==> src/rtl/uart_tx_arbiter.sv <==
// Round-robin arbiter that shares one UART transmitter among N_REQ byte sources.
// Captures the winning byte and parity, strobes the TX shifter and paces frames.
module uart_tx_arbiter #(
  parameter int unsigned N_REQ      = 4,
  parameter int unsigned DATA_W     = 8,
  parameter int unsigned TIMEOUT    = 2047,
  parameter int unsigned GAP_CYC    = 8,
  parameter int unsigned PARITY_ODD = 0
) (
  input  logic                      clk,
  input  logic                      rst,
  input  logic [N_REQ-1:0]          req,
  input  logic [N_REQ*DATA_W-1:0]   req_data,
  output logic [N_REQ-1:0]          req_ack,
  output logic [DATA_W-1:0]         tx_data,
  output logic                      tx_parity,
  output logic                      tx_load,
  input  logic                      tx_done,
  output logic [$clog2(N_REQ)-1:0]  grant_id,
  output logic                      busy,
  output logic                      timeout_err
);

  localparam int unsigned IdW  = $clog2(N_REQ);
  localparam int unsigned SumW = IdW + 1;
  localparam int unsigned TmrW = $clog2(TIMEOUT + 1);
  localparam int unsigned GapW = $clog2(GAP_CYC + 1);

  typedef enum logic [1:0] {StIdle, StLoad, StWait, StGap} state_e;

  state_e             state_q, state_d;
  logic [IdW-1:0]     ptr_q, ptr_d;
  logic [IdW-1:0]     grant_q, grant_d;
  logic [DATA_W-1:0]  data_q, data_d;
  logic               parity_q, parity_d;
  logic [TmrW-1:0]    timer_q, timer_d;
  logic [GapW-1:0]    gap_q, gap_d;

  logic [2*N_REQ-1:0] req_dbl;
  logic [N_REQ-1:0]   req_rot;
  logic               win_valid;
  logic [IdW-1:0]     win_off;
  logic [SumW-1:0]    win_sum;
  logic [IdW-1:0]     win_idx;
  logic [DATA_W-1:0]  win_byte;

  // Rotate so bit 0 is the source just after the last winner; first set bit wins.
  assign req_dbl = {req, req};
  assign req_rot = N_REQ'(req_dbl >> ({1'b0, ptr_q} + 1'b1));

  always_comb begin
    win_valid = 1'b0;
    win_off   = '0;
    for (int unsigned o = 0; o < N_REQ; o++) begin
      if (!win_valid && req_rot[o]) begin
        win_valid = 1'b1;
        win_off   = IdW'(o);
      end
    end
  end

  assign win_sum  = {1'b0, ptr_q} + {1'b0, win_off} + 1'b1;
  assign win_idx  = (win_sum >= SumW'(N_REQ)) ? IdW'(win_sum - SumW'(N_REQ)) : IdW'(win_sum);
  assign win_byte = req_data[win_idx*DATA_W +: DATA_W];

  always_comb begin
    state_d     = state_q;
    ptr_d       = ptr_q;
    grant_d     = grant_q;
    data_d      = data_q;
    parity_d    = parity_q;
    timer_d     = timer_q;
    gap_d       = gap_q;
    req_ack     = '0;
    tx_load     = 1'b0;
    timeout_err = 1'b0;
    busy        = (state_q != StIdle);

    unique case (state_q)
      StIdle: begin
        if (win_valid) begin
          ptr_d    = win_idx;
          grant_d  = win_idx;
          data_d   = win_byte;
          parity_d = (^win_byte) ^ (PARITY_ODD != 0);
          state_d  = StLoad;
        end
      end
      StLoad: begin
        req_ack = N_REQ'(1) << grant_q;
        tx_load = 1'b1;
        timer_d = '0;
        state_d = StWait;
      end
      StWait: begin
        timer_d = timer_q + 1'b1;
        // tx_done takes precedence over a coincident timeout
        if (tx_done) begin
          gap_d   = '0;
          state_d = StGap;
        end else if (timer_q == TmrW'(TIMEOUT - 1)) begin
          timeout_err = 1'b1;
          gap_d       = '0;
          state_d     = StGap;
        end
      end
      StGap: begin
        if (gap_q == GapW'(GAP_CYC - 1)) begin
          state_d = StIdle;
        end else begin
          gap_d = gap_q + 1'b1;
        end
      end
      default: state_d = StIdle;
    endcase
  end

  always_ff @(posedge clk or posedge rst) begin
    if (rst) begin
      state_q  <= StIdle;
      ptr_q    <= IdW'(N_REQ - 1);
      grant_q  <= '0;
      data_q   <= '0;
      parity_q <= 1'b0;
      timer_q  <= '0;
      gap_q    <= '0;
    end else begin
      state_q  <= state_d;
      ptr_q    <= ptr_d;
      grant_q  <= grant_d;
      data_q   <= data_d;
      parity_q <= parity_d;
      timer_q  <= timer_d;
      gap_q    <= gap_d;
    end
  end

  assign tx_data   = data_q;
  assign tx_parity = parity_q;
  assign grant_id  = grant_q;

endmodule

==> config.mk <==
export PLATFORM = ihp-sg13g2
export DESIGN_NAME = uart_tx_arbiter
export DESIGN_NICKNAME = d
export VERILOG_FILES = /design/src/rtl/uart_tx_arbiter.sv
export SDC_FILE = /design/constraint.sdc
export NUM_CORES = 1
export LEC_CHECK = 0
export BUFFER_PORTS_ARGS = -buffer_cell sg13g2_buf_4
export CAP_MARGIN = 30
export CORE_UTILIZATION = 57
export CTS_BUF_LIST = sg13g2_buf_16
export CTS_CLUSTER_SIZE = 6
export DETAILED_ROUTE_END_ITERATION = 10
export GPL_TIMING_DRIVEN = 0
export MAX_ROUTING_LAYER = Metal4
export PLACE_DENSITY_LB_ADDON = 0.08
export SLEW_MARGIN = 20
export SYNTH_ARGS = -nofsm -noshare
export SYNTH_HDL_FRONTEND = slang
export SYNTH_SLANG_ARGS = --single-unit
==> constraint.sdc <==
create_clock -name clk -period 3.65 [get_ports clk]
set_input_delay 0.365 -clock clk [delete_from_list [all_inputs] [get_ports clk]]
set_output_delay 0.365 -clock clk [all_outputs]
set_load 0.1 [all_outputs]
# After elaboration in Yosys (flattened, before gate mapping)

Cells that the tools add are included.

Output and inout port bits: 18
Register bits after elaboration: 30
Bits of input ports: 39
Logic and storage cells: 63

Add/sub/neg operators: 6
Eq/ne operators: 9
Reduce and logical (&&, ||, !) cells: 14
Shift operators: 3
Magnitude comparators: 1
Muxes and demuxes: 23

Operator list:

| cell                                                                  | count |
|---|---|
| 32-bit by 6-bit variable part select with 8-bit output                | 1 |
| 11-bit case mux with 2 select lines                                   | 1 |
| 4-bit 2-to-1 mux                                                      | 4 |
| 2-bit 2-to-1 mux                                                      | 7 |
| 11-bit by 1-bit adder with 11-bit output, second input constant       | 1 |
| 11-bit equality test, second input constant                           | 1 |
| 1-bit 2-to-1 mux                                                      | 9 |
| 2-bit case mux with 4 select lines                                    | 1 |
| 4-bit case mux with 2 select lines                                    | 1 |
| 8-bit XOR reduction                                                   | 1 |
| 8-bit by 3-bit >> shifter with 4-bit output                           | 1 |
| 2-bit inequality test, second input constant                          | 3 |
| 3-bit AND reduction                                                   | 2 |
| 2-bit nonzero test                                                    | 3 |
| 4-bit by 1-bit adder with 4-bit output, second input constant         | 1 |
| 2-bit equality test, second input constant                            | 2 |
| 4-bit by 3-bit equality test with 1-bit output, second input constant | 1 |
| 1-bit by 2-bit left shift with 4-bit output, first input constant     | 1 |
| 2-bit by 1-bit adder with 3-bit output, second input constant         | 1 |
| 2-bit by 2-bit adder with 3-bit output                                | 1 |
| 3-bit by 1-bit adder with 3-bit output, second input constant         | 1 |
| 3-bit >= comparator, second input constant                            | 1 |
| 1-bit logical AND                                                     | 3 |
| 1-bit zero test                                                       | 3 |
| 5 further kinds                                                       | 5 |

# Longest topological paths before layout

Gate-level depths: netlist (run 1).

Word-level depth: 18
Mapped depth: 9
Depth with buffers taken out: 8

# Least setup slack after synthesis (run 1)

OpenSTA, ideal clock, no wires.

Path type: reg-to-output
Start point: register state_q[1]
End point: output req_ack[0]
Path slack: 1.703 ns
Cell stages (with the launch flop): 5
Arrival time: 1.582 ns
Cells stage by stage: dfrbpq_1 -> buf_1 -> inv_1 -> nand2_1 -> nor3_1

Word-level cells in the longest chain between the ends: 2

RTL lines:

| element                                        | RTL line | RTL |
|---|---|---|
| start, declared                                | 31       | `state_e state_q, state_d;` |
| start signal, assigned                         | 120      | `state_q <= StIdle;` |
| start signal, assigned                         | 128      | `state_q <= state_d;` |
| 2-bit by 1-bit equality test with 1-bit output | 79       | `unique case (state_q)` |
| 4-bit 2-to-1 mux                               | 79       |  |
| end, declared                                  | 14       | `output logic [N_REQ-1:0] req_ack,` |

Every way passes these cells.

# Worst setup path in the final report (run 1)

Start point: input req[1]
End point: register parity_q, in the netlist tx_parity

Word-level cells in the longest chain between the ends: 17
Elaborated cells on any way between the ends: 22
Those cells by class: 3 x add/sub; 1 x order compare; 2 x shift; 8 x mux; 8 x reduce/logical

RTL lines:

| element                                                                                   | RTL line | RTL |
|---|---|---|
| start, declared                                                                           | 12       | `input logic [N_REQ-1:0] req,` |
| 8-bit by 3-bit >> shifter with 4-bit output *                                             | 49       | `assign req_rot = N_REQ'(req_dbl >> ({1'b0, ptr_q} + 1'b1));` |
| 1-bit 2-to-1 mux                                                                          | 55       | `if (!win_valid && req_rot[o]) begin` |
| 1-bit zero test                                                                           | 55       |  |
| 1-bit logical AND                                                                         | 55       |  |
| 1-bit 2-to-1 mux                                                                          | 55       |  |
| 1-bit zero test                                                                           | 55       |  |
| 1-bit logical AND                                                                         | 55       |  |
| 1-bit 2-to-1 mux                                                                          | 55       |  |
| 1-bit zero test                                                                           | 55       |  |
| 1-bit logical AND                                                                         | 55       |  |
| 2-bit 2-to-1 mux                                                                          | 55       |  |
| 2-bit by 2-bit adder with 3-bit output                                                    | 62       | `assign win_sum = {1'b0, ptr_q} + {1'b0, win_off} + 1'b1;` |
| 3-bit by 1-bit adder with 3-bit output                                                    | 62       |  |
| 3-bit >= comparator / 2-bit by 1-bit subtractor with 2-bit output (equally long branches) | 63       | `assign win_idx = (win_sum >= SumW'(N_REQ)) ? IdW'(win_sum - SumW'(N_REQ)) : IdW'(win_sum);` |
| 2-bit 2-to-1 mux                                                                          | 63       |  |
| 32-bit by 6-bit variable part select with 8-bit output                                    | 64       | `assign win_byte = req_data[win_idx*DATA_W +: DATA_W];` |
| 8-bit XOR reduction                                                                       | 85       | `parity_d = (^win_byte) ^ (PARITY_ODD != 0);` |
| end signal, assigned                                                                      | 132      | `parity_q <= parity_d;` |
| end, declared                                                                             | 35       | `logic parity_q, parity_d;` |

Every way passes the cells marked *; elsewhere a longest branch is shown, timed or not.
A chain may end at the register's enable or synchronous reset.

==> flow_summary.yaml, run 1 <==
worst_setup_path:
  slowest_stage: "mux4_1"
  worstPathMaxFanout: 8
  required_ns: 3.68
  crit_buf_inv: 4
  slowest_delay_ns: 0.34
  crit_path_start_kind: "input port"
  path_class: "input port to register"
  crit_arrival_ns: 1.88
  path_cells: "buf_4, inv_1, or3_1, nand4_1, buf_4, buf_1, mux4_1, xor2_1, xnor2_1, xnor2_1, a21oi_1"
  crit_start: "req[1]"
  crit-reg2reg-launch: "ptr_q[0]$_DFFE_PP1P_"
  reg2reg_slack_ns: 1.86
  critPathTopFamily: "buffers and inverters"
  crit_path_end_kind: "register"
clock_network:
  cts_tree: "done"
  clock_sinks: 30
  clockBufferDepth: 2
  cts_setup_buffers: 0
  clock_tree.root_cell: "buf_16"
  cts.repair.resized: 0
  clk_pin_slew_ns: 0.02
  hold_buffers: 0
  cts_made_buffers: 9
  clk_latency_ns: 0.16
  htree_levels: 3
sta:
  slew_violations: 0
  whs_ns: 0.291
  setup_viol_count_final: 0
  tns_ns: 0
  worst_pin_slew_ns: 0.375
  period_needed_ns: 1.85
  fin_crit_sh: 0.506
  hold_viol: 0
  slew_headroom: 0.851
  rsz0062_at_grt: "false"
  skew_ns: 0.00567
  drv_fanout: 0
  clock.fmax_ghz: 0.541
logic_synthesis:
  synth_cell_types: 25
  synth_area_leader_cell: "dfrbpq_1"
  yosysSeqAreaShare: 0.461
  netlist_area_mm2: 0.00319
  syn-num-nets: 222
  avgSynthCellArea_um2: 17.4
  syn_inst: 183
  synth_warnings: 1
  yosys_register_bits: 30
  synth.top_cell.area_share: 0.461
  synth-main-ff-cell: "dfrbpq_1"
  synth.area.top_cells: "dfrbpq_1, mux4_1, mux2_1, o21ai_1, nand2_1"
drt:
  dr_wl_metal3_um: 2890
  drc: 0
  routed_via_density: 6.17
  wl_per_cell_um: 27.8
  dr.pass1.iters: 4
  num_vias: 1605
  wirelength_metal2_um: 4130
  antenna_left: 0
  routed_wl_um: 7220
  dr_wl_metal4_um: 193
  drt_iter0_drc: 163
outcome:
  status: "finished clean"
die:
  core_area_mm2: 0.00534
  start_util: 0.596
  rows: 19
  io_pins: 57
  dieArea_mm2: 0.0120
  die_w_um: 110
  tap_cells: 0
  die_y_um: 110
grt:
  first_global_vias: 1646
  antenna_found_initial: 0
  grt_overflow: 0
  grt_pass1_wl_um: 11400
  gr-usage-all-layers: 0.120
  grt_start_max_net_pins: 9
cells_and_area:
  nNetsFinal: 299
  insertedDiodeCount: 0
  areaGrowthSynthToFinish_pct: 40.9
  layout_common_cells: "buf_4, dfrbpq_1, inv_1, o21ai_1, nand2_1"
  final_common_cell: "buf_4"
  drive_above_1_share: 0.269
run:
  cap_violations: 0
place:
  dp_hpwl_um: 5380
  gp_congestion: 0.732
  port_buffers: 56
power:
  p_per_area_mw_per_mm2: 441
  peakVddDrop_uv: 5970
  p_leak_nw: 103
worst_hold_path:
  hold_class: "register to register"
  min-delay-start: "gap_q[2]$_DFFE_PP0P_"
==> cell type report <==
| cell class | count | area [um2] |
|---|---|---|
| Sequential cell | 30 | 1470 |
| Fill cell | 164 | 853 |
| Timing Repair Buffer | 66 | 885 |
| Buffer | 6 | 65.3 |
| Inverter | 19 | 103 |
| Clock inverter | 2 | 10.9 |
| Multi-Input combinational cell | 128 | 1550 |
| Clock buffer | 9 | 408 |
==> metal layers <==
metal   global-route usage  share of wire
Metal2               0.246           0.57
Metal3               0.115           0.40
Metal4                   0          0.027
Metal5                   -              0
==> flip-flops by register name, summed over array words and instances (netlist names) <==
signal     flops
ptr_q          2
grant_id       2
gap_q          4
timer_q       11
state_q        2
tx_data        8
tx_parity      1
==> cells in the mapped netlist (4+ instances only) <==
| master | number |
|---|---|
| o21ai_1 | 17 |
| a21oi_1 | 8 |
| a22oi_1 | 4 |
| mux4_1 | 8 |
| mux2_1 | 13 |
| nand4_1 | 4 |
| nand2_1 | 16 |
| nor2_1 | 15 |
| nand3_1 | 9 |
| and2_1 | 4 |
| xnor2_1 | 5 |
| nor2b_1 | 4 |
| nor3_1 | 9 |
| inv_1 | 19 |
| dfrbpq_1 | 30 |
| xor2_1 | 4 |
==> logic make-up after synthesis <==
logic type / synth area share
DFF: 0.461
AOI/OAI and AO/OA: 0.0939
xor gates and xnor gates: 0.0410
and+or+nand+nor: 0.175
muxes: 0.176
buffers and inverters: 0.0530
==> stage by stage <==
step	util	worst slack [ns]	instances	power, mW	area (um2)
finish	0.840	1.80	260	1.98	4490
global route	0.840	1.70	260	2.06	4490
CTS	0.840	1.80	260	1.99	4490
detailed placement	0.762	1.66	249	1.48	4070
global placement	0.748	1.99	239	1.44	4000
floorplan	-	1.70	183	1.27	3190
==> worst paths after layout <==
check                                         endpoint  cells after the start
worst max-delay path             tx_parity$_DFFE_PP0P_                     11
worst min-delay path              gap_q[2]$_DFFE_PP0P_                      2
worst max register to register   tx_parity$_DFFE_PP0P_                     10
worst min register to register    gap_q[2]$_DFFE_PP0P_                      2
max in group asynchronous       timer_q[7]$_DFFE_PP0P_                      4
min in group asynchronous       tx_data[1]$_DFFE_PP0P_                      3
==> worst reg2reg max path, delay by kind of cell, from the launching register on <==
| family | cells | stage delay (ns) |
|---|---|---|
| AOI/OAI and AO/OA | 2 | 0.15 |
| xor gates and xnor gates | 3 | 0.39 |
| buffers and inverters | 2 | 0.39 |
| DFF | 1 | 0.24 |
| muxes | 1 | 0.34 |
| and+or+nand+nor | 2 | 0.17 |
==> power breakdown <==
part / switching (mW) / internal [mW] / total, mW
Clock: 0.123 / 0.359 / 0.482
Sequential: 0.0617 / 0.599 / 0.661
Combinational: 0.503 / 0.337 / 0.839
Total: 0.688 / 1.29 / 1.98
(Power assumes the default switching activity.)
==> run 2: changes to the inputs <==
- CORE_UTILIZATION: 57 -> 53
- clock period: 3.65 -> 1.87 ns (I/O delays scaled with it)
==> run 2 against run 1 <==
Final area barely moved. Sequential cell count did not move. Die area rose by 5.1%. Sequential share of layout area barely moved. Via count fell by 0.81%. Critical path type is now register to register.
==> flow_summary.yaml, run 2 (same netlist as run 1, synthesis figures left out) <==
outcome:
  status: "finished clean"
sta:
  tns_ns: 0
  clock.fmax_ghz: 0.611
  slew_violations: 0
  slew_headroom: 0.846
  fin_crit_sh: 0.875
  setup_viol_count_final: 0
  drv_fanout: 0
  period_needed_ns: 1.64
  skew_ns: 0.00224
  rsz0062_at_grt: "false"
  worst_pin_slew_ns: 0.385
  hold_viol: 0
cells_and_area:
  layout_common_cells: "buf_4, dfrbpq_1, inv_1, o21ai_1, nand2_1"
  fin_cells: 260
  areaGrowthSynthToFinish_pct: 41.1
  top_register: "timer_q"
  fin_area_mm2: 0.00449
  final_common_cell: "buf_4"
  insertedDiodeCount: 0
  largest_reg_flops: 11
  drive_above_1_share: 0.277
  nNetsFinal: 299
clock_network:
  hold_buffers: 0
  clk_pin_slew_ns: 0.02
  clock_sinks: 30
  clk_latency_ns: 0.16
  clockBufferDepth: 2
  clock_tree.root_cell: "buf_16"
  htree_levels: 3
  cts_made_buffers: 9
  cts_tree: "done"
run:
  cap_violations: 0
die:
  tap_cells: 0
  die_w_um: 113
  rows: 20
  start_util: 0.549
  die_y_um: 113
  core_area_mm2: 0.00581
  io_pins: 57
  dieArea_mm2: 0.0127
worst_setup_path:
  slowest_delay_ns: 0.26
  worstPathMaxFanout: 8
  crit_path_start_kind: "register"
  path_class: "register to register"
  crit_path_end_kind: "register"
  path_cells: "and2_1, o21ai_1, nand4_1, buf_4, buf_2, mux4_1, xor2_1, xnor2_1, xnor2_1, a21oi_1"
  cpMostUsedCell: "xnor2_1"
  required_ns: 1.90
  slowest_stage: "mux4_1"
  rr_worst_depth: 10
  crit_arrival_ns: 1.66
place:
  dp_hpwl_um: 5420
  dpl_cell_area_mm2: 0.00407
  dp.cells: 249
  port_buffers: 56
  gp_congestion: 0.751
drt:
  routed_wl_um: 6780
  dr.pass1.iters: 4
  drt_iter0_drc: 66
  routed_via_density: 6.12
  drc: 0
  dr_wl_metal4_um: 210
  wirelength_metal2_um: 3630
  highest_layer: "Metal4"
  wl_per_cell_um: 26.1
  dr_wl_metal3_um: 2940
  antenna_left: 0
  num_vias: 1592
grt:
  grt_pass1_wl_um: 10900
  gr-usage-all-layers: 0.110
  antenna_found_initial: 0
  grt_start_max_net_pins: 9
  first_global_vias: 1692
  grt_overflow: 0
power:
  p_leak_nw: 129
  p_per_area_mw_per_mm2: 852
  peakVddDrop_uv: 8400
worst_hold_path:
  hold_class: "register to register"
  min_path_cells: 2
[run 2: cell count changes in the layout (fill, tap and decap cells not counted)]
cell,previous run,this run
buf_1,13,11
buf_2,0,2
[run 2: per-layer routing]
metal | GRT usage | vias to the layer above
Metal5 | - | -
Metal4 | 0.00307 | 0
Metal3 | 0.119 | 44
Metal2 | 0.204 | 721
Metal1 | - | 827
[run 2: what timing repair did]
action	4_1_cts	5_1_grt
endpoints found under the setup margin	0	1
resized for setup	0	2
setup buffers	0	0
endpoints found under the hold margin	0	0
[run 2: cell type report]
class / instances / area (um2)
Multi-Input combinational cell: 128 / 1550
Inverter: 19 / 103
Timing Repair Buffer: 66 / 889
Buffer: 6 / 65.3
Fill cell: 209 / 1310
Clock buffer: 9 / 408
Sequential cell: 30 / 1470
Clock inverter: 2 / 10.9
[run 2: critical path: cells and delay by family, from the launching register on]
kind,cells,cell delay [ns]
AOI/OAI and AO/OA,2,0.17
xor gates and xnor gates,3,0.37
buffers and inverters,2,0.26
DFF,1,0.22
muxes,1,0.26
and+or+nand+nor,2,0.24
[run 2: final timing paths]
| kind | from | end | slack [ns] |
|---|---|---|---|
| worst max-delay path | ptr_q[0]$_DFFE_PP1P_ | tx_parity$_DFFE_PP0P_ | 0.23 |
| worst min-delay path | gap_q[3]$_DFFE_PP0P_ | gap_q[3]$_DFFE_PP0P_ | 0.29 |
| worst max register to register | ptr_q[0]$_DFFE_PP1P_ | tx_parity$_DFFE_PP0P_ | 0.23 |
| worst min register to register | gap_q[3]$_DFFE_PP0P_ | gap_q[3]$_DFFE_PP0P_ | 0.29 |
| max in group asynchronous | rst | ptr_q[0]$_DFFE_PP1P_ | 1.07 |
| min in group asynchronous | rst | timer_q[6]$_DFFE_PP0P_ | 0.49 |
[run 2: power by group]
part / internal [mW] / switching [mW]
sequential: 1.17 / 0.125
combinational: 0.659 / 0.941
clock: 0.700 / 0.233
[run 2: metrics by stage]
stage / power, mW / utilization / worst slack (ns) / hold slack [ns]
after floorplan: 2.49 / - / 0.101 / 0.262
after global placement: 2.82 / 0.689 / 0.388 / 0.272
after detailed placement: 2.90 / 0.701 / 0.0569 / 0.280
after CTS: 3.85 / 0.773 / 0.0765 / 0.286
after global routing: 3.98 / 0.774 / 0.0976 / 0.307
final: 3.83 / 0.774 / 0.234 / 0.290
==> run 3: changes to the inputs <==
- ABC_AREA: default -> 1
- CORE_UTILIZATION: 53 -> 55
- clock period: 1.87 -> 1.78 ns (I/O delays scaled with it)
==> run 3 against run 2 <==
The run now ends with setup timing unresolved. Maximum frequency is 10% lower. Final area is 23% higher. Clock skew hardly changed. Via count is 40% higher. Register-to-register slack worse by 0.28 ns. Global-route usage is 0.75 points higher. Critical endpoint is now tx_data[7]$_DFFE_PP0P_. Largest cell class unchanged. Highest routed layer unchanged.
==> flow_summary.yaml, run 3 <==
clock_network:
  clk_pin_slew_ns: 0.02
  cts_tree: "done"
  htree_levels: 3
  clock_tree.root_cell: "buf_16"
  cts_made_buffers: 9
  hold_buffers: 0
  clk_latency_ns: 0.16
  clockBufferDepth: 2
  clock_sinks: 30
drt:
  dr.pass1.iters: 4
  dr_wl_metal3_um: 3450
  routed_via_density: 5.40
  wirelength_metal2_um: 4910
  num_vias: 2236
  dr_wl_metal4_um: 195
  drt_iter0_drc: 153
  wl_per_cell_um: 20.7
  antenna_left: 0
  routed_wl_um: 8550
  drc: 0
cells_and_area:
  drive_above_1_share: 0.275
  top_register: "timer_q"
  nNetsFinal: 453
  layout_common_cells: "nand2_1, buf_4, nand3_1, inv_1"
  utilization: 0.831
  insertedDiodeCount: 0
  areaGrowthSynthToFinish_pct: 41.4
  final_common_cell: "nand2_1"
  largest_reg_flops: 11
logic_synthesis:
  synth-main-ff-cell: "dfrbpq_1"
  syn_inst: 317
  synth_cell_types: 25
  yosys-top-cells-count: "nand2_1, nand3_1, inv_1"
  yosysMostFrequentCell: "nand2_1"
  synth.area.top_cells: "dfrbpq_1, nand2_1, nand3_1, nand2_2, a21oi_1"
  synth_area_leader_cell: "dfrbpq_1"
  yosysSeqAreaShare: 0.377
  synth_warnings: 1
  netlist_area_mm2: 0.00390
  synth.top_cell.area_share: 0.377
  yosys_register_bits: 30
  avgSynthCellArea_um2: 12.3
  syn-num-nets: 356
worst_hold_path:
  hold_class: "register to register"
  min_to: "gap_q[3]$_DFFE_PP0P_"
  min_path_cells: 2
  min-delay-start: "gap_q[3]$_DFFE_PP0P_"
die:
  dieArea_mm2: 0.0142
  tap_cells: 0
  die_y_um: 119
  die_w_um: 119
  start_util: 0.588
  core_area_mm2: 0.00663
  io_pins: 57
  rows: 21
outcome:
  status: "finished, violations left"
  violations: "setup timing"
sta:
  period_needed_ns: 1.82
  skew_ns: 0.00203
  setup_viol_count_final: 2
  whs_ns: 0.274
  fin_ws_ns: -0.0417
  slew_headroom: 0.880
  hold_viol: 0
  rsz0062_at_grt: "true"
  worst_pin_slew_ns: 0.302
  clock.fmax_ghz: 0.549
  slew_violations: 0
  fin_crit_sh: 1.02
  drv_fanout: 0
worst_setup_path:
  critPathTopFamily: "simple AND/OR/NAND/NOR gates"
  path_cells: "inv_4, nand2_1, nand2_1, nand2_1, nand2_2, nor2_2, nand3_1, nand2_2, nand2_1, nand2_2, buf_2, buf_8, nand3_1, nand2_2, buf_1, buf_1, buf_1, buf_1, buf_1, a21oi_1"
  r2r-end: "tx_data[7]$_DFFE_PP0P_"
  required_ns: 1.81
  path_class: "register to register"
  crit_path_end_kind: "register"
  crit_buf_inv: 8
  slowest_stage: "dfrbpq_2"
  reg2reg_slack_ns: -0.04
  cpMostUsedCell: "buf_1"
  worstPathMaxFanout: 8
  crit-reg2reg-launch: "ptr_q[0]$_DFFE_PP1P_"
  crit_path_start_kind: "register"
  slowest_delay_ns: 0.22
  crit_arrival_ns: 1.85
  rr_worst_depth: 20
place:
  dp_hpwl_um: 6390
  gp_congestion: 0.646
  post-place-ws_ns: -0.469
  port_buffers: 56
grt:
  gr-usage-all-layers: 0.117
  grt_overflow: 0
  antenna_found_initial: 0
  first_global_vias: 2238
  grt_pass1_wl_um: 13700
  grt_start_max_net_pins: 9
run:
  cap_violations: 0
## run 3: changes by cell type after synthesis, moves of 4 or more
cell / before / now
nand3_1: 9 / 35
nor2_1: 15 / 24
mux4_1: 8 / 0
mux2_1: 13 / 4
a22oi_1: 4 / 0
nand2_1: 16 / 110
a21oi_1: 8 / 22
inv_1: 19 / 31
o21ai_1: 17 / 6
and2_1: 4 / 0
nand2_2: 0 / 20
## run 3: logic make-up (layout without fill, tap and decap cells)
logic type,after synthesis,after routing,synth area share
XOR/XNOR,8,8,0.0298
multiplexers,4,4,0.0186
buffers and inverters,43,140,0.0833
AND/OR/NAND/NOR,202,202,0.420
AO/OA/AOI/OAI,30,30,0.0717
flip-flops,30,30,0.377
## run 3: cell type report
type | count | area [um2]
fill | 270 | 1120
clock buffer | 9 | 408
buffer | 8 | 103
sequential | 30 | 1470
timing repair buffer | 87 | 1170
inverter | 34 | 205
multi-input combinational | 244 | 2140
clock inverter | 2 | 10.9
## run 3: metal layers
metal,vias up,global-route usage,part of all wire
Metal2,963,0.229,0.57
Metal5,-,-,0
Metal1,1218,-,-
Metal3,55,0.122,0.40
Metal4,0,0,0.023
## run 3: worst register-to-register path, stage delays in order, from the launching register on
cell	delay, ns
dfrbpq_2	0.22
inv_4	0.06
nand2_1	0.05
nand2_1	0.06
nand2_1	0.06
nand2_2	0.06
nor2_2	0.09
nand3_1	0.12
nand2_2	0.07
nand2_1	0.08
nand2_2	0.04
buf_2	0.09
buf_8	0.08
nand3_1	0.12
nand2_2	0.08
buf_1	0.08
buf_1	0.06
buf_1	0.07
buf_1	0.07
buf_1	0.06
a21oi_1	0.07
## run 3: worst max-delay path by stage
| stage | endpoint | cells after the start | slack (ns) | startpoint |
|---|---|---|---|---|
| 2_1_floorplan | req_ack[1] | 2 | 0.05 | grant_id[0]$_DFFE_PP0P_ |
| 3_3_place_gp | tx_parity$_DFFE_PP0P_ | 19 | -0.02 | ptr_q[0]$_DFFE_PP1P_ |
| 3_5_place_dp | tx_parity$_DFFE_PP0P_ | 21 | -0.47 | ptr_q[1]$_DFFE_PP1P_ |
| 4_1_cts | tx_parity$_DFFE_PP0P_ | 21 | 0.0001 | ptr_q[1]$_DFFE_PP1P_ |
| 5_1_grt | tx_parity$_DFFE_PP0P_ | 21 | -0.23 | ptr_q[0]$_DFFE_PP1P_ |
| 6_report | tx_data[7]$_DFFE_PP0P_ | 20 | -0.04 | ptr_q[0]$_DFFE_PP1P_ |
## run 3: stage by stage
step | instance area [um2] | TNS (ns) | instances
finish | 5510 | -0.0744 | 414
global route | 5510 | -0.406 | 414
CTS | 5410 | 0 | 410
detailed placement | 4810 | -1.33 | 387
global placement | 4710 | -0.0186 | 373
floorplan | 3900 | 0 | 317
## run 3: repair_timing
item	CTS	global route
setup buffers	12	5
gates resized for setup	22	11
setup endpoints to repair	8	2
gates cloned	0	0
pin swaps	10	13
Power of run 3 is not shown: default switching activity piles up to over one toggle a cycle in this logic, so the estimate is an artifact.
